`src/rtl/pe_iter.sv`:
```
// Iterative processing element: registered GEMM MAC stage plus an N-step unary engine.
// Define PE_ROUND_EN to make sat_trunc round half-up before dropping fraction bits.
module pe_iter #(
    parameter int INT_BW = 5,
    parameter int FRA_BW = 10,
    parameter int MUL_BW = 16,
    parameter int ACC_BW = 32,
    parameter int CNT_BW = 4
) (
    input  logic              clk,
    input  logic              rst_n,
    input  logic [1:0]        mode_i,
    input  logic              in_vld_i,
    input  logic [MUL_BW-1:0] x_i,
    input  logic [MUL_BW-1:0] wc_i,
    input  logic [ACC_BW-1:0] o_i,
    input  logic              start_i,
    input  logic [CNT_BW-1:0] iter_i,
    input  logic [ACC_BW-1:0] mac_i,
    input  logic [MUL_BW-1:0] scale_i,
    input  logic [ACC_BW-1:0] offset_i,
    output logic [MUL_BW-1:0] x_o,
    output logic [MUL_BW-1:0] wc_o,
    output logic [ACC_BW-1:0] o_o,
    output logic [ACC_BW-1:0] mac_o,
    output logic              vld_o,
    output logic              busy_o,
    output logic              done_o,
    output logic              sat_o,
    output logic [1:0]        mode_o
);

    // Handshake: start_i is accepted only in IDLE with a non-GEMM mode; busy_o stays
    // high until the one-cycle done_o pulse ends, and no start is taken while busy_o=1.
    typedef enum logic [1:0] {IDLE = 2'd0, RUN = 2'd1, DONE = 2'd2} state_t;

    localparam logic signed [ACC_BW:0] SAT_MAX =
        ((ACC_BW+1)'(1) << (INT_BW + 2*FRA_BW)) - ((ACC_BW+1)'(1) << FRA_BW);
    localparam logic signed [ACC_BW:0] SAT_MIN =
        -((ACC_BW+1)'(1) << (INT_BW + 2*FRA_BW));
`ifdef PE_ROUND_EN
    localparam logic signed [ACC_BW:0] RND = (ACC_BW+1)'(1) << (FRA_BW - 1);
`else
    localparam logic signed [ACC_BW:0] RND = '0;
`endif

    state_t                   state;
    logic signed [MUL_BW-1:0] wreg, ireg;
    logic signed [ACC_BW-1:0] oreg;
    logic [CNT_BW-1:0]        cnt;
    logic                     vld_d1, vld_q, sat_q;
    logic [1:0]               mode_q;

    logic signed [ACC_BW:0]     acc_rnd;
    logic signed [MUL_BW-1:0]   acc_t;
    logic                       clip;
    logic signed [2*MUL_BW-1:0] step_prod, gemm_prod;
    logic signed [ACC_BW-1:0]   step_next, gemm_next;
    logic                       start_ok, gemm_en;

    // One extra bit keeps the rounding add from wrapping before the clamp.
    always_comb begin
        acc_rnd = {oreg[ACC_BW-1], oreg} + RND;
        clip    = 1'b0;
        acc_t   = acc_rnd[FRA_BW+MUL_BW-1:FRA_BW];
        if (acc_rnd > SAT_MAX) begin
            acc_t = {1'b0, {(MUL_BW-1){1'b1}}};
            clip  = 1'b1;
        end else if (acc_rnd < SAT_MIN) begin
            acc_t = {1'b1, {(MUL_BW-1){1'b0}}};
            clip  = 1'b1;
        end
    end

    always_comb begin
        step_prod = acc_t * $signed(scale_i);
        step_next = ACC_BW'(step_prod) + $signed(offset_i);
        gemm_prod = wreg * ireg;
        gemm_next = ACC_BW'(gemm_prod) + $signed(o_i);
        start_ok  = (state == IDLE) && start_i && (mode_i != 2'b00);
        gemm_en   = (state == IDLE) && (mode_i == 2'b00) && in_vld_i;
    end

    always_ff @(posedge clk or negedge rst_n) begin
        if (!rst_n) begin
            state  <= IDLE;
            wreg   <= '0;
            ireg   <= '0;
            oreg   <= '0;
            cnt    <= '0;
            vld_d1 <= 1'b0;
            vld_q  <= 1'b0;
            sat_q  <= 1'b0;
            mode_q <= 2'b00;
        end else begin
            vld_d1 <= gemm_en;
            vld_q  <= (state == IDLE && !start_ok) ? vld_d1 : 1'b0;
            case (state)
                IDLE: begin
                    if (start_ok) begin
                        mode_q <= mode_i;
                        oreg   <= mac_i;
                        cnt    <= iter_i;
                        sat_q  <= 1'b0;
                        state  <= (iter_i == '0) ? DONE : RUN;
                    end else if (gemm_en) begin
                        wreg <= wc_i;
                        ireg <= x_i;
                        oreg <= gemm_next;
                    end
                end
                RUN: begin
                    oreg <= step_next;
                    cnt  <= cnt - CNT_BW'(1);
                    if (clip) sat_q <= 1'b1;
                    if (cnt == CNT_BW'(1)) state <= DONE;
                end
                DONE:    state <= IDLE;
                default: state <= IDLE;
            endcase
        end
    end

    assign x_o    = ireg;
    assign wc_o   = wreg;
    assign o_o    = oreg;
    assign mac_o  = oreg;
    assign vld_o  = vld_q;
    assign busy_o = (state != IDLE);
    assign done_o = (state == DONE);
    assign sat_o  = sat_q;
    assign mode_o = mode_q;

endmodule

```
`config.mk`:
```
export PLATFORM = ihp-sg13g2
export DESIGN_NAME = pe_iter
export DESIGN_NICKNAME = d
export VERILOG_FILES = /design/src/rtl/pe_iter.sv
export SDC_FILE = /design/constraint.sdc
export NUM_CORES = 2
export LEC_CHECK = 0
export ABC_AREA = 1
export BUFFER_PORTS_ARGS = -buffer_cell sg13g2_buf_4
export CAP_MARGIN = 20
export CORE_ASPECT_RATIO = 0.7
export CORE_MARGIN = 20
export CORE_UTILIZATION = 25
export DETAILED_ROUTE_END_ITERATION = 12
export GPL_ROUTABILITY_DRIVEN = 0
export PLACE_DENSITY = 0.46
export RECOVER_POWER = 50
export SETUP_SLACK_MARGIN = 0.4
export SKIP_LAST_GASP = 1
export SLEW_MARGIN = 20
export SYNTH_ARGS = -nofsm -noshare
export SYNTH_HDL_FRONTEND = slang
export SYNTH_SLANG_ARGS = --single-unit
```
`constraint.sdc`:
```
create_clock -name clk -period 14.09 [get_ports clk]
set_clock_uncertainty 0.05 [all_clocks]
set_input_delay 4.227 -clock clk [delete_from_list [all_inputs] [get_ports clk]]
set_output_delay 4.227 -clock clk [all_outputs]
set_load 0.01 [all_outputs]
```
Yosys cells after proc, flatten, opt, wreduce, memory -nomap -nowiden
Cells that the tools add are included.

Flip-flop bits (word level): 75. Output and inout bits: 102.

Add/subtract/negate cells: 3. Multiply operators: 2. $lt $le $gt $ge: 2. Equal/unequal tests: 7. Multiplexer cells: 17. Bitwise logic cells: 1. Reductions and logical operators: 18.

Operator list (count): $add 32x32->32 (2); $mul 16x16->32 (2); $mux 32 (2); $pmux 32 s2 (1); $gt 32x26->1 const B (1); $lt 32x26->1 const B (1); $mux 16 (2); $pmux 4 s2 (1); $reduce_and 2->1 (4); $mux 2 (3); $ne 2x2->1 const B (3); $reduce_and 3->1 (2); $reduce_bool 2->1 (3); $logic_and 1x1->1 (5); $mux 1 (5); $eq 4x1->1 const B (1); $logic_not 2->1 (2); $logic_not 4->1 (1); $mux 4 (1); $pmux 2 s2 (1); $sub 4x1->4 const B (1); $ne 3x3->1 const B (1); $eq 2x1->1 const B (1); $eq 2x2->1 const B (1); 3 further kinds (3).

Depth between registers and ports, before layout
Depth in word-level cells: 6. Gate-level depth with buffers: 60. Gate-level depth less buffers: 58.

Worst setup path after synthesis
OpenSTA, ideal clock, no wires.

Path kind: input port to flip-flop. Start point: input port scale_i[2]. End point: register oreg[31] (netlist: mac_o[31]). Library setup time: 118 ps. Arrival: 7609 ps. Data required time: 13922 ps. Slack: 6313 ps. Cell stages on the path: 40. Buffers on the path: 4. Cell sequence: buf_1 buf_1 nand2_1 xor2_1 xor2_1 xor2_1 xor2_1 nand2_2 inv_1 nand3_1 nand3_1 buf_4 and2_1 buf_1 xnor2_1 xor2_1 xnor2_1 nand2_2 [4 not listed] nand2_2 nand2_2 nand2_2 nand4_1 nand2_2 nand3_1 nand2_2 nand3_1 nand2_2 nand2_2 nand2_2 nand2_2 nand2_2 nand2_1 nand2_1 nor2b_2 nor2_2 nor2b_2.

Word-level cells in the longest chain between the ends: 3.

Ends and longest elaborated chain: start: declaration (line 20) `input logic [MUL_BW-1:0] scale_i,`; $mul 16x16->32 (line 76) `step_prod = acc_t * $signed(scale_i);`; $add 32x32->32 (line 77) `step_next = ACC_BW'(step_prod) + $signed(offset_i);`; $pmux 32 s2 (line 98) `case (state)`; end signal: assignment (line 102) `oreg <= mac_i;`; end signal: assignment (line 109) `oreg <= gemm_next;`; end signal: assignment (line 113) `oreg <= step_next;`; end: declaration (line 49) `logic signed [ACC_BW-1:0] oreg;`.

Every way passes these cells. A chain may end at the register's enable or synchronous reset.

Worst setup path in the final report
Start point: input port scale_i[6]. End point: register oreg[31] (netlist: mac_o[31]).

The elaborated chain is that of the path after synthesis.

==> results.cfg <==
[status]
outcome = complete, but fails checks
violations = max-fanout violations

[clock_tree]
cts_buffer_depth = 2
cts.sinks = 75
cts_tree = done
h-tree-depth = 4
path_clk_slew_ns = 0.03
numCtsBuffers = 17
clock_latency_ns = 0.23
clock-root-buffer = buf_16
cts.hold.buffers_added = 0
cts_resized = 0
postCtsSetupBuffers = 0

[synthesis]
synth-seq-area-share = 0.07169
synth_cells = 4875
yosysUniqueCellTypes = 34
synthFlopType = dfrbpq_1
yosysTopAreaCellShare = 0.1750
synth_seq_cells = 75
ys_warn_count = 1
synth_area_um2 = 51250
syn_area_per_cell_um2 = 10.51
yosys-top-cells-area = xnor2_1, xor2_1, nand2_1, dfrbpq_1, a21oi_1
synth_nets = 5029
synth_top_area_cell = xnor2_1

[setup_path]
startpoint_type = input port
slowest_delay_ns = 0.24
worstSetupPathType = in -> reg
cp.arrival_ns = 8.28
cpMaxStageDelayCell = buf_1
cp_common_cell = nand2_2
worst-path-max-fanout = 8
critPathRequiredTime_ns = 14.15
end_kind = flop

[sta]
setup-tns-final_ns = 0
max_freq_ghz = 0.1217
finalHoldViolations = 0
drv_fanout = 1
rsz0062_at_grt = no
drv_slew = 0
finalSetupViolations = 0
worstMarginPinSlew_ns = 0.5388
final.setup.worst_slack_ns = 5.871
slew_headroom = 0.7851
post-route-min-period_ns = 8.219
fin_crit_sh = 0.5833

[final_layout]
final_nets = 5244
area_growth_pct = 6.326
design_area_um2 = 54500
utilization = 0.2692
regArea_um2 = 3674
multiInputGateArea_um2 = 42740
n_fill_cell = 14460
final_cell_mix = nand2_1, xnor2_1, xor2_1
final_common_cell = nand2_1
layout-drive-gt1-share = 0.07108

[global_routing]
antenna_found_initial = 0
grt_pass1_wl_mm = 200.8
track_usage = 0.07051
grt_overflow = 0
grt_pass1_vias = 29720
grt_max_degree = 17

[route]
dr.pass1.iters = 4
wl_per_cell_um = 26.67
drt_iter0_markers = 1013
totalWireLength_mm = 135.9
final_antenna_net_count = 0
avgViaCountPerCell = 5.595
drc = 0
num_vias = 28500

[floorplanning]
die_w_um = 581.2
start_util = 0.2532
ioPinCount = 256
tap_cells = 0
die_area_um2 = 243400
dieHeight_um = 418.8
rows = 99
core-area_um2 = 202400

[placed_design]
dp_slack_ns = 5.644
placedInstanceArea_um2 = 53880
dpl.hpwl_mm = 121.0
port_buffers = 255

[run]
maxCapViolCount = 0

[min_path]
hold_path_class = reg -> reg
-- final cells by class --
cell class / instances / share of cell area
Timing Repair Buffer: 435 / 0.08843
Inverter: 445 / 0.04518
Multi-Input combinational cell: 4116 / 0.7842
Antenna cell: 1 / 0.00009988
Clock buffer: 17 / 0.01415
Sequential cell: 75 / 0.06742
Clock inverter: 5 / 0.0004994
-- synth_stat cells, types with 2 or more instances --
master      n
buf_4      17
nand4_1     9
inv_4       3
a21oi_1   404
nor2b_2     6
nand2b_2    3
buf_2      30
dfrbpq_1   75
nand2b_1  139
nor2_2     13
inv_2      13
nand2_1   868
or2_1      18
nand3b_1   12
nand3_1   180
inv_1     429
nor2_1    395
nand2_2   122
xnor2_1   618
buf_1     166
nor2b_1   222
mux2_1     25
buf_16      2
xor2_1    566
buf_8      24
a21o_1    161
a21oi_2     2
a22oi_1    32
a221oi_1    2
and2_1    140
o21ai_1   160
nor3_1     17
-- worst paths after layout --
kind / startpoint / cells past startpoint / to / slack, ns
setup / recovery: scale_i[6] / 37 / mac_o[31]$_DFFE_PN0P_ / 5.87
hold / removal: vld_d1$_DFF_PN0_ / 1 / vld_o$_DFF_PN0_ / 0.22
setup reg to reg: mac_o[23]$_DFFE_PN0P_ / 57 / mac_o[31]$_DFFE_PN0P_ / 8.56
hold reg to reg: vld_d1$_DFF_PN0_ / 1 / vld_o$_DFF_PN0_ / 0.22
max in group asynchronous: rst_n / 6 / mac_o[7]$_DFFE_PN0P_ / 8.32
min in group asynchronous: rst_n / 1 / wc_o[6]$_DFFE_PN0P_ / 4.27
-- metal layers --
| layer | wire, um | up-vias | GRT usage |
|---|---|---|---|
| Metal5 | 4 | - | 0 |
| Metal4 | 1946 | 2 | 0.0009228 |
| Metal3 | 68260 | 268 | 0.1337 |
| Metal2 | 65660 | 12670 | 0.1481 |
| Metal1 | - | 15570 | - |
-- worst max-delay path: cells and delay by family --
kind	cells	cell delay [ns]
and+or+nand+nor	22	1.76
xor gates and xnor gates	10	1.54
buffers and inverters	4	0.59
AOI/OAI and AO/OA	1	0.15
-- state kept, by name, indices dropped and copies added (netlist names) --
name    count
cnt         4
mac_o      32
mode_o      2
sat_o       1
state       2
vld_d1      1
vld_o       1
wc_o       16
x_o        16
-- per-stage QoR --
step | hold WS, ns | cells
CTS | 0.2384 | 5093
global placement | 0.2084 | 5071
global route | 0.2240 | 5093
detailed placement | 0.2101 | 5071
finish | 0.2177 | 5094
floorplan | 0.1990 | 4875
-- cell families (layout without fill, tap and decap cells) --
| kind of cell | Yosys count | count (layout) | synth area share |
|---|---|---|---|
| muxes | 25 | 25 | 0.008850 |
| buffers and inverters | 684 | 902 | 0.09449 |
| and+or+nand+nor | 2146 | 2146 | 0.3420 |
| AOI/OAI and AO/OA | 761 | 761 | 0.1476 |
| DFF | 75 | 75 | 0.07169 |
| other | 0 | 1 | 0 |
| xor gates and xnor gates | 1184 | 1184 | 0.3353 |
Power is not shown: default switching activity piles up to over one toggle a cycle in this logic, so the estimate is an artifact.
